==> src/rtl/apb_master_arbiter.sv <==
// Round-robin arbiter that shares one APB master port between NUM_REQ valid/ready
// requesters, with a PREADY-stall watchdog and a one-cycle tagged response.
module apb_master_arbiter #(
  parameter int NUM_REQ    = 2,
  parameter int ADDR_WIDTH = 32,
  parameter int DATA_WIDTH = 32,
  parameter int TIMEOUT    = 16
) (
  input  logic                          PCLK,
  input  logic                          PRESET,
  input  logic [NUM_REQ-1:0]            req_valid,
  input  logic [NUM_REQ-1:0]            req_write,
  input  logic [NUM_REQ*ADDR_WIDTH-1:0] req_addr,
  input  logic [NUM_REQ*DATA_WIDTH-1:0] req_wdata,
  output logic [NUM_REQ-1:0]            req_ready,
  output logic                          rsp_valid,
  output logic [$clog2(NUM_REQ)-1:0]    rsp_id,
  output logic [DATA_WIDTH-1:0]         rsp_rdata,
  output logic                          rsp_err,
  output logic                          PSEL,
  output logic                          PENABLE,
  output logic                          PWRITE,
  output logic [ADDR_WIDTH-1:0]         PADDR,
  output logic [DATA_WIDTH-1:0]         PWDATA,
  input  logic                          PREADY,
  input  logic                          PSLVERR,
  input  logic [DATA_WIDTH-1:0]         PRDATA
);

  localparam int ID_W  = $clog2(NUM_REQ);
  localparam int CNT_W = (TIMEOUT > 2) ? $clog2(TIMEOUT) : 1;
  localparam logic [CNT_W-1:0] CNT_LAST = CNT_W'((TIMEOUT > 0) ? TIMEOUT - 1 : 0);
  localparam logic [ID_W-1:0]  ID_LAST  = ID_W'(NUM_REQ - 1);

  localparam logic [1:0] ST_IDLE   = 2'd0;
  localparam logic [1:0] ST_SETUP  = 2'd1;
  localparam logic [1:0] ST_ACCESS = 2'd2;

  logic [1:0]            r_state;
  logic [ID_W-1:0]       r_ptr;
  logic [ID_W-1:0]       r_gnt;
  logic [CNT_W-1:0]      r_wait_cnt;
  logic                  r_psel;
  logic                  r_penable;
  logic                  r_pwrite;
  logic [ADDR_WIDTH-1:0] r_paddr;
  logic [DATA_WIDTH-1:0] r_pwdata;
  logic                  r_rsp_valid;
  logic [ID_W-1:0]       r_rsp_id;
  logic [DATA_WIDTH-1:0] r_rsp_rdata;
  logic                  r_rsp_err;

  logic [ID_W-1:0]       w_gnt;
  logic                  w_gnt_vld;
  logic [NUM_REQ-1:0]    w_ready;
  logic [ADDR_WIDTH-1:0] w_sel_addr;
  logic [DATA_WIDTH-1:0] w_sel_wdata;
  logic [ID_W-1:0]       w_next_ptr;
  logic                  w_done;
  logic                  w_abort;

  // Index of the requester 'off' positions after 'base', wrapping at NUM_REQ.
  function automatic logic [ID_W-1:0] rr_idx(input logic [ID_W-1:0] base, input int off);
    int s;
    s = int'(base) + off;
    if (s >= NUM_REQ) s = s - NUM_REQ;
    return ID_W'(s);
  endfunction

  // Scan from the farthest candidate to the nearest so the nearest valid one wins.
  always_comb begin
    // NOTE: every always_comb output gets a default first, so no path leaves it unassigned and no latch is inferred.
    w_gnt     = '0;
    w_gnt_vld = 1'b0;
    for (int k = NUM_REQ - 1; k >= 0; k--) begin
      if (req_valid[rr_idx(r_ptr, k)]) begin
        w_gnt     = rr_idx(r_ptr, k);
        w_gnt_vld = 1'b1;
      end
    end
  end

  always_comb begin
    w_ready = '0;
    if (r_state == ST_IDLE && w_gnt_vld) w_ready[w_gnt] = 1'b1;
  end

  assign w_sel_addr  = req_addr[int'(w_gnt) * ADDR_WIDTH +: ADDR_WIDTH];
  assign w_sel_wdata = req_wdata[int'(w_gnt) * DATA_WIDTH +: DATA_WIDTH];
  assign w_next_ptr  = (r_gnt == ID_LAST) ? '0 : r_gnt + 1'b1;
  assign w_done      = PREADY;
  assign w_abort     = (TIMEOUT != 0) && (r_wait_cnt == CNT_LAST);

  always_ff @(posedge PCLK) begin
    // NOTE: sequential state uses non-blocking assignments so every register samples pre-edge values.
    if (PRESET) begin
      r_state     <= ST_IDLE;
      r_ptr       <= '0;
      r_gnt       <= '0;
      r_wait_cnt  <= '0;
      r_psel      <= 1'b0;
      r_penable   <= 1'b0;
      r_pwrite    <= 1'b0;
      r_paddr     <= '0;
      r_pwdata    <= '0;
      r_rsp_valid <= 1'b0;
      r_rsp_id    <= '0;
      r_rsp_rdata <= '0;
      r_rsp_err   <= 1'b0;
    end else begin
      r_rsp_valid <= 1'b0;
      case (r_state)
        ST_IDLE: begin
          if (w_gnt_vld) begin
            r_paddr   <= w_sel_addr;
            r_pwdata  <= w_sel_wdata;
            r_pwrite  <= req_write[w_gnt];
            r_gnt     <= w_gnt;
            r_psel    <= 1'b1;
            r_penable <= 1'b0;
            r_state   <= ST_SETUP;
          end
        end
        ST_SETUP: begin
          r_penable  <= 1'b1;
          r_wait_cnt <= '0;
          r_state    <= ST_ACCESS;
        end
        ST_ACCESS: begin
          // A watchdog abort reports an error with no data, like a failed completion.
          if (w_done || w_abort) begin
            r_psel      <= 1'b0;
            r_penable   <= 1'b0;
            r_rsp_valid <= 1'b1;
            r_rsp_id    <= r_gnt;
            r_rsp_err   <= w_done ? PSLVERR : 1'b1;
            r_rsp_rdata <= (w_done && !r_pwrite) ? PRDATA : '0;
            r_ptr       <= w_next_ptr;
            r_state     <= ST_IDLE;
          end else begin
            r_wait_cnt <= r_wait_cnt + 1'b1;
          end
        end
        default: r_state <= ST_IDLE;
      endcase
    end
  end

  assign req_ready = w_ready;
  assign rsp_valid = r_rsp_valid;
  assign rsp_id    = r_rsp_id;
  assign rsp_rdata = r_rsp_rdata;
  assign rsp_err   = r_rsp_err;
  assign PSEL      = r_psel;
  assign PENABLE   = r_penable;
  assign PWRITE    = r_pwrite;
  assign PADDR     = r_paddr;
  assign PWDATA    = r_pwdata;

endmodule

==> config.mk <==
export PLATFORM = ihp-sg13g2
export DESIGN_NAME = apb_master_arbiter
export DESIGN_NICKNAME = d
export VERILOG_FILES = /design/src/rtl/apb_master_arbiter.sv
export SDC_FILE = /design/constraint.sdc
export NUM_CORES = 1
export LEC_CHECK = 0
export BUFFER_PORTS_ARGS = -buffer_cell sg13g2_buf_2
export CORE_MARGIN = 20
export CORE_UTILIZATION = 30
export CTS_CLUSTER_SIZE = 8
export DETAILED_ROUTE_END_ITERATION = 8
export MAX_ROUTING_LAYER = Metal4
export PLACE_DENSITY = 0.69
export SETUP_SLACK_MARGIN = 0.4
export SLEW_MARGIN = 20
export SYNTH_ARGS = -nofsm -noshare
export SYNTH_HDL_FRONTEND = slang
export SYNTH_SLANG_ARGS = --single-unit
==> constraint.sdc <==
create_clock -name PCLK -period 0.9 [get_ports PCLK]
set_input_delay 0.225 -clock PCLK [delete_from_list [all_inputs] [get_ports PCLK]]
set_output_delay 0.225 -clock PCLK [all_outputs]
set_load 0.05 [all_outputs]
==> metrics, run 1 <==
Critical Path AT=0.93 ns; Synth area leaders=dfrbpq_1, nand2_1, a22oi_1; instance count of the mapped netlist=497; Compound-Gate Fraction of Synth Area=16.0%; FF-to-FF End=r_wait_cnt[1]; clock root buffer=buf_8; pre-CTS WS=-0.188 ns; Tapcells=0; final non-filler cell area=16700 um^2; # rows=44; # DRC=0; CTS buffer count=17; die area=44800 um^2; Hold Path Cell Cnt=3; Avg Vias per Cell=4.93; Initial Util=31.0%; register area=5580 um^2; simple-gate portion of the synthesized area=15.2%; Post-synth top flop=dfrbpq_1; Nets=1215; Seq cells post-synth=110; die width=212 um; WP data required=0.67 ns; CTS H-tree lvls=4; Final Max Slew Viols=0; Lkg Pwr=937 nW; maximum VDD drop=37.1 mV; final wirelength=27100 um; Critical Path Slowest Stage Cell=dfrbpq_2; Worst-Skew Late Latency=0.30 ns; die extent in y=212 um; type of origin of the critical path=register; Clk pin slew, worst setup/hold paths=0.03 ns; setup TNS=-15.27 ns; CP cell instances=or2_2, nor3_2, buf_2, buf_8; footprint of the multi-input gates=3000 um^2; DP Cell Count=934; antenna diode count=0; worst hold path class=in -> reg; Fin. Hold Viols=0; largest net degree at the start of global routing=17; RSZ-0062 raised after global routing=yes; main combinational cell family by area after synthesis=compound AO/OA/AOI/OAI gates; RR Startpoint=r_state[1]; Avg Cell Area, Syn=17.8 um^2; clk sinks=110; Worst Path Max Fanout=4; Yosys top cell by area=dfrbpq_1; Netlist cell types=31; number of global-route vias before repair=5424; layout cell share with drive strength beyond 1=48.7%; multiplexer area fraction after synthesis=0.410%; I/O pin count=272; TritonCTS clock tree=built; Port Buffer Count=271; CTS Buffer Depth=2; WP buf/inv=2; hold path endpoint=rsp_rdata[2]; R2R setup slack=-0.21 ns; initial antenna violation count=0; PwrDens=844 nW/um^2; worst-margin pin slew=0.199 ns; post-synthesis sequential area ratio=60.9%; CP startpoint=r_state[0]; DRT Pass-1 Iters=6; hold_buf cts=0; Worst Setup End Kind=primary output; Total Power=0.0141 W; max-fanout violation count=1; first-pass GRT wire length=39600 um; mapped cell area=8850 um^2; non-filler cells, final=1049; endpoints failing setup=108; max-cap viol count=0; delay-heaviest family, CP=simple AND/OR/NAND/NOR gates; Worst Reg-to-Reg Cells=7; Worst Setup Path Type=reg -> out; min-delay src=PRDATA[2]; All-Layer GR Usage=11.0%; PnR worst setup slack=-0.258 ns; fillers=1417; post-detail-place hpwl=20300 um; Max Freq=863 MHz; slowest cell delay on critical path=0.20 ns; failing checks=max-fanout violations, negative setup slack; drt initial violations=158; Avg WL per Cell=25.9 um; status=complete, but fails checks; crit path time final=1.16 ns; routed vias=5169; Synth-to-Final Area Change=88.9%; Post-DRT Antenna Nets=0; grt ovf=0; Worst Skew=0.00293 ns; slew margin rel.=92.1%; core area=28500 um^2; crit share post-route=129%; xor and xnor area share after synthesis=0%; Final GP Congestion=0.741; Syn. warnings=1; post-synth top area share=60.9%; placed inst area=13200 um^2
-- flip-flops by register name (all words and copies together) (netlist names) --
name and cells:
r_state 2, PADDR 32, r_gnt 1, PENABLE 1, PWRITE 1, PWDATA 32, r_wait_cnt 4, PSEL 1
rsp_rdata 32, rsp_id 1, r_ptr 1, rsp_err 1, rsp_valid 1
-- synthesized netlist by cell type, types with 5 or more instances --
| master | number |
|---|---|
| buf_1 | 11 |
| a22oi_1 | 65 |
| nand2_1 | 133 |
| buf_2 | 8 |
| dfrbpq_1 | 110 |
| inv_1 | 42 |
| o21ai_1 | 36 |
| buf_8 | 9 |
| nor2_1 | 5 |
| a21oi_1 | 38 |
-- report_power, final --
part	internal [W]	switching, W	total, W
sequential	0.00714	0.000180	0.00732
clock	0.00269	0.00142	0.00411
combinational	0.00141	0.00126	0.00267
total	0.0112	0.00286	0.0141
-- area by class of cell --
| cell class | count | share of cell area [%] |
|---|---|---|
| multi-input cells | 312 | 17.9 |
| inverters | 42 | 1.38 |
| clock inverters | 2 | 0.0651 |
| tie cells | 110 | 4.78 |
| flip-flops and latches | 110 | 33.4 |
| repair buffers | 454 | 37.9 |
| clock buffers | 19 | 4.57 |
-- through the flow --
| step | util, % | hold slack, ns |
|---|---|---|
| after floorplan | - | 0.285 |
| after global placement | 46.3 | 0.277 |
| after detailed placement | 46.3 | 0.277 |
| after CTS | 57.0 | 0.0610 |
| after global routing | 58.6 | 0.0637 |
| final | 58.6 | 0.0863 |
-- how the worst max path moves through the flow --
stage / slack [ns] / cells past startpoint / endpoint
6_report: -0.26 / 4 / req_ready[0]
5_1_grt: -0.34 / 4 / req_ready[0]
4_1_cts: -0.28 / 4 / req_ready[0]
3_5_place_dp: -0.19 / 7 / PADDR[26]
3_3_place_gp: -0.16 / 7 / PADDR[28]
2_1_floorplan: -0.04 / 5 / rsp_rdata[2]
-- placed cells by master, fill, tap and decap left out, drive strengths merged --
| master | count |
|---|---|
| inv | 44 |
| a221oi | 1 |
| and3 | 4 |
| a21oi | 38 |
| nand2 | 137 |
| dfrbpq | 110 |
| nor3 | 3 |
| o21ai | 36 |
| buf | 473 |
| nor2 | 5 |
| a21o | 2 |
| nand3 | 1 |
| nor2b | 2 |
| nand2b | 2 |
| or2 | 3 |
| and2 | 3 |
| tiehi | 110 |
| mux2 | 2 |
| and4 | 2 |
| a22oi | 65 |
| nand4 | 1 |
| nor4 | 5 |
-- worst reg2reg max path, stage by stage (launching register included) --
cell	delay [ns]
dfrbpq_2	0.20
buf_1	0.09
buf_8	0.08
nor2b_2	0.13
buf_2	0.10
and3_1	0.14
mux2_1	0.18
nor3_2	0.07
-- repair_timing --
action | 4_1_cts | 5_1_grt
resized for setup | 246 | 24
setup buffers | 60 | 34
pin swaps | 21 | 43
endpoints found under the setup margin | 214 | 214
-- metal layers --
| layer | up-vias | global-route usage [%] | routed length [um] |
|---|---|---|---|
| Metal1 | 2771 | - | - |
| Metal2 | 2325 | 20.3 | 15300 |
| Metal3 | 73 | 12.2 | 11200 |
| Metal4 | 0 | 0.317 | 590 |
| Metal5 | - | - | 0 |
-- kinds of logic after synthesis --
| family | Yosys count |
|---|---|
| buffers and inverters | 74 |
| AND/OR/NAND/NOR | 168 |
| other | 1 |
| AO/OA/AOI/OAI | 142 |
| multiplexers | 2 |
| flip-flops | 110 |
Note: power is estimated with default switching activity, not from simulation.
==> run 2: changes to the inputs <==
==> constraint.sdc (replaced) <==
create_clock -name PCLK -period 0.9 [get_ports PCLK]
set_input_delay 0.135 -clock PCLK [delete_from_list [all_inputs] [get_ports PCLK]]
set_output_delay 0.135 -clock PCLK [all_outputs]
set_load 0.05 [all_outputs]
==> metrics, run 2 (synthesis results as in run 1) <==
die area=44800 um^2 (unchanged); # DRC=0 (unchanged); CTS buffer count=17 (unchanged); PnR worst setup slack=-0.225 ns (+0.0336 ns); commonest non-fill, non-tap cell in the layout=buf_2; Tapcells=0 (unchanged); die extent in y=212 um (unchanged); CP cell instances=buf_1, nor2_2, and3_1, buf_8, buf_16, buf_16; crit share post-route=125% (-3.7 points); initial antenna violation count=0 (unchanged); utilization after layout=64.4% (+5.7 points); core area=28500 um^2 (unchanged); Worst Path Max Fanout=3 (-1); Avg WL per Cell=28.1 um (+8.5%); All-Layer GR Usage=12.2% (+1.1 points); I/O pin count=272 (unchanged); final wirelength=31500 um (+16%); Final GP Congestion=0.746 (+0.62%); clock root buffer=buf_8; routed vias=5697 (+10%); non-filler cells, final=1123 (+7.1%); post-detail-place hpwl=20700 um (+2.0%); CTS H-tree lvls=4 (unchanged); WP buf/inv=4 (+2); worst-margin pin slew=0.193 ns (-0.00611 ns); drt initial violations=277 (+75%); Critical Path Slowest Stage Cell=dfrbpq_2; TritonCTS clock tree=built; failing checks=max-fanout violations, negative setup slack; grt ovf=0 (unchanged); Worst Skew=0.0102 ns (+0.00732 ns); CTS Buffer Depth=2 (unchanged); type of origin of the critical path=register; Lkg Pwr=881 nW (-5.9%); Fin. Hold Viols=0 (unchanged); Worst Setup End Kind=primary output; worst hold path class=in -> reg; number of global-route vias before repair=5741 (+5.8%); Clk pin slew, worst setup/hold paths=0.03 ns (about the same); fillers=1275 (-10%); first-pass GRT wire length=43800 um (+11%); register area=5580 um^2 (about the same); Worst Setup Path Type=reg -> out; status=complete, but fails checks; Synth-to-Final Area Change=107%; most frequent cells in the layout=buf_2, buf_8, buf_1; die width=212 um (unchanged); CP dominant cell by count=buf_16; max-fanout violation count=1 (unchanged); Port Buffer Count=271 (unchanged); layout cell share with drive strength beyond 1=51.9% (+3.2 points); maximum VDD drop=9.24 mV (-75%); crit path time final=1.12 ns (-0.0336 ns); largest net degree at the start of global routing=17 (unchanged); endpoints failing setup=111 (+2.8%); Initial Util=31.0% (unchanged); Max Freq=889 MHz (+3.0%); RSZ-0062 raised after global routing=yes; PwrDens=800 nW/um^2 (-5.3%); DP Cell Count=926 (-0.86%); clk sinks=110 (unchanged); Final Max Slew Viols=0 (unchanged); slew margin rel.=92.3% (+0.24 points); delay-heaviest family, CP=buffers and inverters; max-cap viol count=0 (unchanged); Avg Vias per Cell=5.07 (+3.0%); slowest cell delay on critical path=0.19 ns (about the same); Post-DRT Antenna Nets=0 (unchanged); WP data required=0.76 ns (+0.09 ns); DRT Pass-1 Iters=4 (-2); # rows=44 (unchanged); Critical Path AT=0.99 ns (+0.06 ns); antenna diode count=0 (unchanged); Nets=1278 (+5.2%); Worst-Skew Late Latency=0.30 ns (about the same); footprint of the multi-input gates=3230 um^2 (+7.8%)
==> run 2: path summary, 6_finish.rpt <==
path                                    from      endpoint  slack, ns  cells after the start
worst max-delay path              r_state[1]  req_ready[1]      -0.22                      6
worst min-delay path            req_write[0]        PWRITE       0.02                      3
worst max register to register    r_state[1]      PADDR[9]      -0.22                      9
worst min register to register     PADDR[18]     PADDR[18]       0.30                      2
==> run 2: power breakdown <==
group          internal [W]  switching, W
clock network       0.00283       0.00147
logic               0.00166       0.00139
registers           0.00714      0.000181
total                0.0116       0.00304
==> run 2: what timing repair did <==
item	CTS	global route
gates resized for setup	363	89
endpoints found under the hold margin	51	4
endpoints found under the setup margin	214	214
pin swaps	17	71
hold buffers	51	3
setup buffers	67	44
==> run 2: metrics by stage <==
stage | hold slack (ns) | area, um^2 | worst slack, ns | power (W) | TNS (ns)
global route | -0.000974 | 18400 | -0.282 | 0.0151 | -23.73
global placement | 0.273 | 13000 | -0.0823 | 0.00910 | -4.50
floorplan | 0.228 | 9990 | -0.0402 | 0.00831 | -1.38
finish | 0.0201 | 18400 | -0.225 | 0.0147 | -18.36
CTS | 0.000447 | 17400 | -0.241 | 0.0144 | -13.93
detailed placement | 0.277 | 13000 | -0.112 | 0.00912 | -5.82
==> run 2: area by class of cell <==
class,count,area share (%)
Clock inverter,2,0.0593
Timing Repair Buffer,517,41.7
Inverter,42,1.25
Multi-Input combinational cell,312,17.6
Clock buffer,30,4.60
Tie cell,110,4.35
Sequential cell,110,30.4
==> run 2: worst min-delay path, delay by kind of cell <==
kind | cells | cell delay [ns]
buffers and inverters | 1 | 0.06
and+or+nand+nor | 1 | 0.03
AOI/OAI and AO/OA | 1 | 0.05
==> run 2: layer usage <==
layer	wire length, um	part of all wire [%]	up-vias	GRT usage [%]
Metal1	-	-	2908	-
Metal2	18700	59	2631	24.3
Metal3	11700	37	158	12.1
Metal4	1060	3.3	0	0.139
Metal5	0	0	-	-
==> run 3: changes to the inputs <==
--- a/config.mk
+++ b/config.mk
@@ -6,10 +6,12 @@
 export NUM_CORES = 1
 export LEC_CHECK = 0
 export BUFFER_PORTS_ARGS = -buffer_cell sg13g2_buf_2
+export CORE_ASPECT_RATIO = 0.9
 export CORE_MARGIN = 20
 export CORE_UTILIZATION = 30
 export CTS_CLUSTER_SIZE = 8
 export DETAILED_ROUTE_END_ITERATION = 8
+export GPL_ROUTABILITY_DRIVEN = 0
 export MAX_ROUTING_LAYER = Metal4
 export PLACE_DENSITY = 0.69
 export SETUP_SLACK_MARGIN = 0.4
==> metrics, run 3 (synthesis results as in run 1) <==
number of global-route vias before repair=5698 (-0.75%); Avg WL per Cell=27.1 um (-3.3%); Combinational Power Share=19.8% (-1.0 points); grt ovf=0 (unchanged); RSZ-0062 raised after global routing=yes; status=complete, but fails checks; die area=44900 um^2 (about the same); Worst Setup End Kind=primary output; WP buf/inv=3 (-1); core area=28700 um^2 (+0.53%); CTS Buffer Depth=2 (unchanged); Avg Vias per Cell=5.00 (-1.5%); antenna diode count=0 (unchanged); Worst-Skew Late Latency=0.30 ns (about the same); crit share post-route=123% (-2.0 points); clock root buffer=buf_8; slowest cell delay on critical path=0.19 ns (about the same); commonest non-fill, non-tap cell in the layout=buf_2; final non-filler cell area=17800 um^2 (-3.1%); maximum VDD drop=26.2 mV (+180%); Max Freq=904 MHz (+1.6%); CP dominant cell by count=buf_16; die width=221 um (+4.4%); Critical Path AT=0.97 ns (-0.02 ns); initial antenna violation count=0 (unchanged); Tapcells=0 (unchanged); Port Buffer Count=271 (unchanged); failing checks=max-fanout violations, negative setup slack; Initial Util=30.9% (-0.17 points); TritonCTS clock tree=built; type of origin of the critical path=register; PnR worst setup slack=-0.207 ns (+0.0179 ns); Clk pin slew, worst setup/hold paths=0.03 ns (about the same); Worst Skew=0.00408 ns (-0.00616 ns); delay-heaviest family, CP=buffers and inverters; most frequent cells in the layout=buf_2, buf_8, buf_1; max-fanout violation count=1 (unchanged); worst-margin pin slew=0.252 ns (+0.0587 ns); sw power=0.00298 W (-2.1%); die extent in y=203 um (-4.2%); post-detail-place hpwl=20700 um (-0.36%); placed inst area=12900 um^2 (-0.78%); PwrDens=816 nW/um^2 (+2.0%); Total Power=0.0145 W (-1.2%); # DRC=0 (unchanged); Synth-to-Final Area Change=101%; sequential group share of total power=50.4% (+0.5 points); fillers=1360 (+6.7%); Nets=1264 (-1.1%); CTS H-tree lvls=4 (unchanged); first-pass GRT wire length=43300 um (-1.1%); part of the power in the clock network=29.7% (+0.4 points); routed vias=5542 (-2.7%); layout cell share with drive strength beyond 1=47.8% (-4.1 points); Hold Path Cell Cnt=3 (unchanged); Worst Path Max Fanout=3 (unchanged); max-cap viol count=0 (unchanged); WP data required=0.76 ns (about the same); Worst Setup Path Type=reg -> out; Worst Reg-to-Reg Cells=10 (+1); Crit. path cell count=5 (-1); # rows=42 (-4.5%); Lkg Pwr=904 nW (+2.5%); DP Cell Count=925 (-0.11%); crit path time final=1.11 ns (-0.0179 ns); CTS buffer count=17 (unchanged); worst hold path class=in -> reg; All-Layer GR Usage=12.0% (-0.21 points); I/O pin count=272 (unchanged); largest net degree at the start of global routing=17 (unchanged); final wirelength=30100 um (-4.5%); DRT Pass-1 Iters=4 (unchanged); Fin. Hold Viols=0 (unchanged); clk sinks=110 (unchanged); non-filler cells, final=1109 (-1.2%); endpoints failing setup=109 (-1.8%); Post-DRT Antenna Nets=0 (unchanged); slew margin rel.=90.0% (-2.3 points); Final Max Slew Viols=0 (unchanged); Critical Path Slowest Stage Cell=dfrbpq_2; CP cell instances=or2_2, nor3_2, buf_8, buf_16, buf_16; Sw Share=20.5% (-0.19 points); drt initial violations=288 (+4.0%); Int Power=0.0115 W (-0.93%)
run 3: final timing paths:
path	from	endpoint	slack (ns)
worst max register to register	r_state[0]	rsp_rdata[0]	-0.19
worst min-delay path	req_wdata[5]	PWDATA[5]	0.01
worst max-delay path	r_state[0]	req_ready[0]	-0.21
worst min register to register	PADDR[30]	PADDR[30]	0.31
run 3: final cells by class:
| cell class | count | area (um^2) | area share (%) |
|---|---|---|---|
| clock inverters | 2 | 10.9 | 0.0612 |
| flip-flops and latches | 110 | 5580 | 31.4 |
| repair buffers | 503 | 7250 | 40.8 |
| tie cells | 110 | 798 | 4.49 |
| inverters | 42 | 229 | 1.29 |
| clock buffers | 30 | 844 | 4.75 |
| multi-input cells | 312 | 3070 | 17.3 |
run 3: repair_timing:
action / in CTS / in global routing
gates cloned: 0 / 0
hold buffers: 56 / 2
pin swaps: 18 / 25
endpoints found under the hold margin: 56 / 2
setup buffers: 63 / 31
endpoints found under the setup margin: 214 / 214
resized for setup: 370 / 24
run 3: stage by stage:
step | util (%) | setup TNS [ns] | hold slack (ns) | setup WS [ns]
4_1_cts | 60.5 | -16.80 | 0.0000703 | -0.258
6_report | 62.0 | -15.69 | 0.0136 | -0.207
2_1_floorplan | - | -1.38 | 0.228 | -0.0402
5_1_grt | 62.0 | -22.42 | 0.000912 | -0.265
3_3_place_gp | 44.9 | -5.99 | 0.273 | -0.151
3_5_place_dp | 44.9 | -6.64 | 0.278 | -0.131
run 3: power groups by stage:
stage	registers [W]	clock network [W]	logic (W)
after global routing	0.00733	0.00460	0.00303
after floorplan	0.00772	0	0.000592
after CTS	0.00731	0.00440	0.00274
after detailed placement	0.00723	0	0.00188
after global placement	0.00721	0	0.00187
final	0.00732	0.00431	0.00288
run 3: worst register-to-register path, delay by kind of cell, from the launching register on:
| family | cells | stage delay [ns] |
|---|---|---|
| buffers and inverters | 6 | 0.51 |
| DFF | 1 | 0.19 |
| AOI/OAI and AO/OA | 2 | 0.15 |
| and+or+nand+nor | 2 | 0.11 |
run 3: metal layers:
metal	track usage [%]	routed length [um]	up-vias
Metal2	23.3	17400	2510
Metal3	12.3	11600	146
Metal4	0.204	1010	0
Metal1	-	-	2886
Metal5	-	0	-
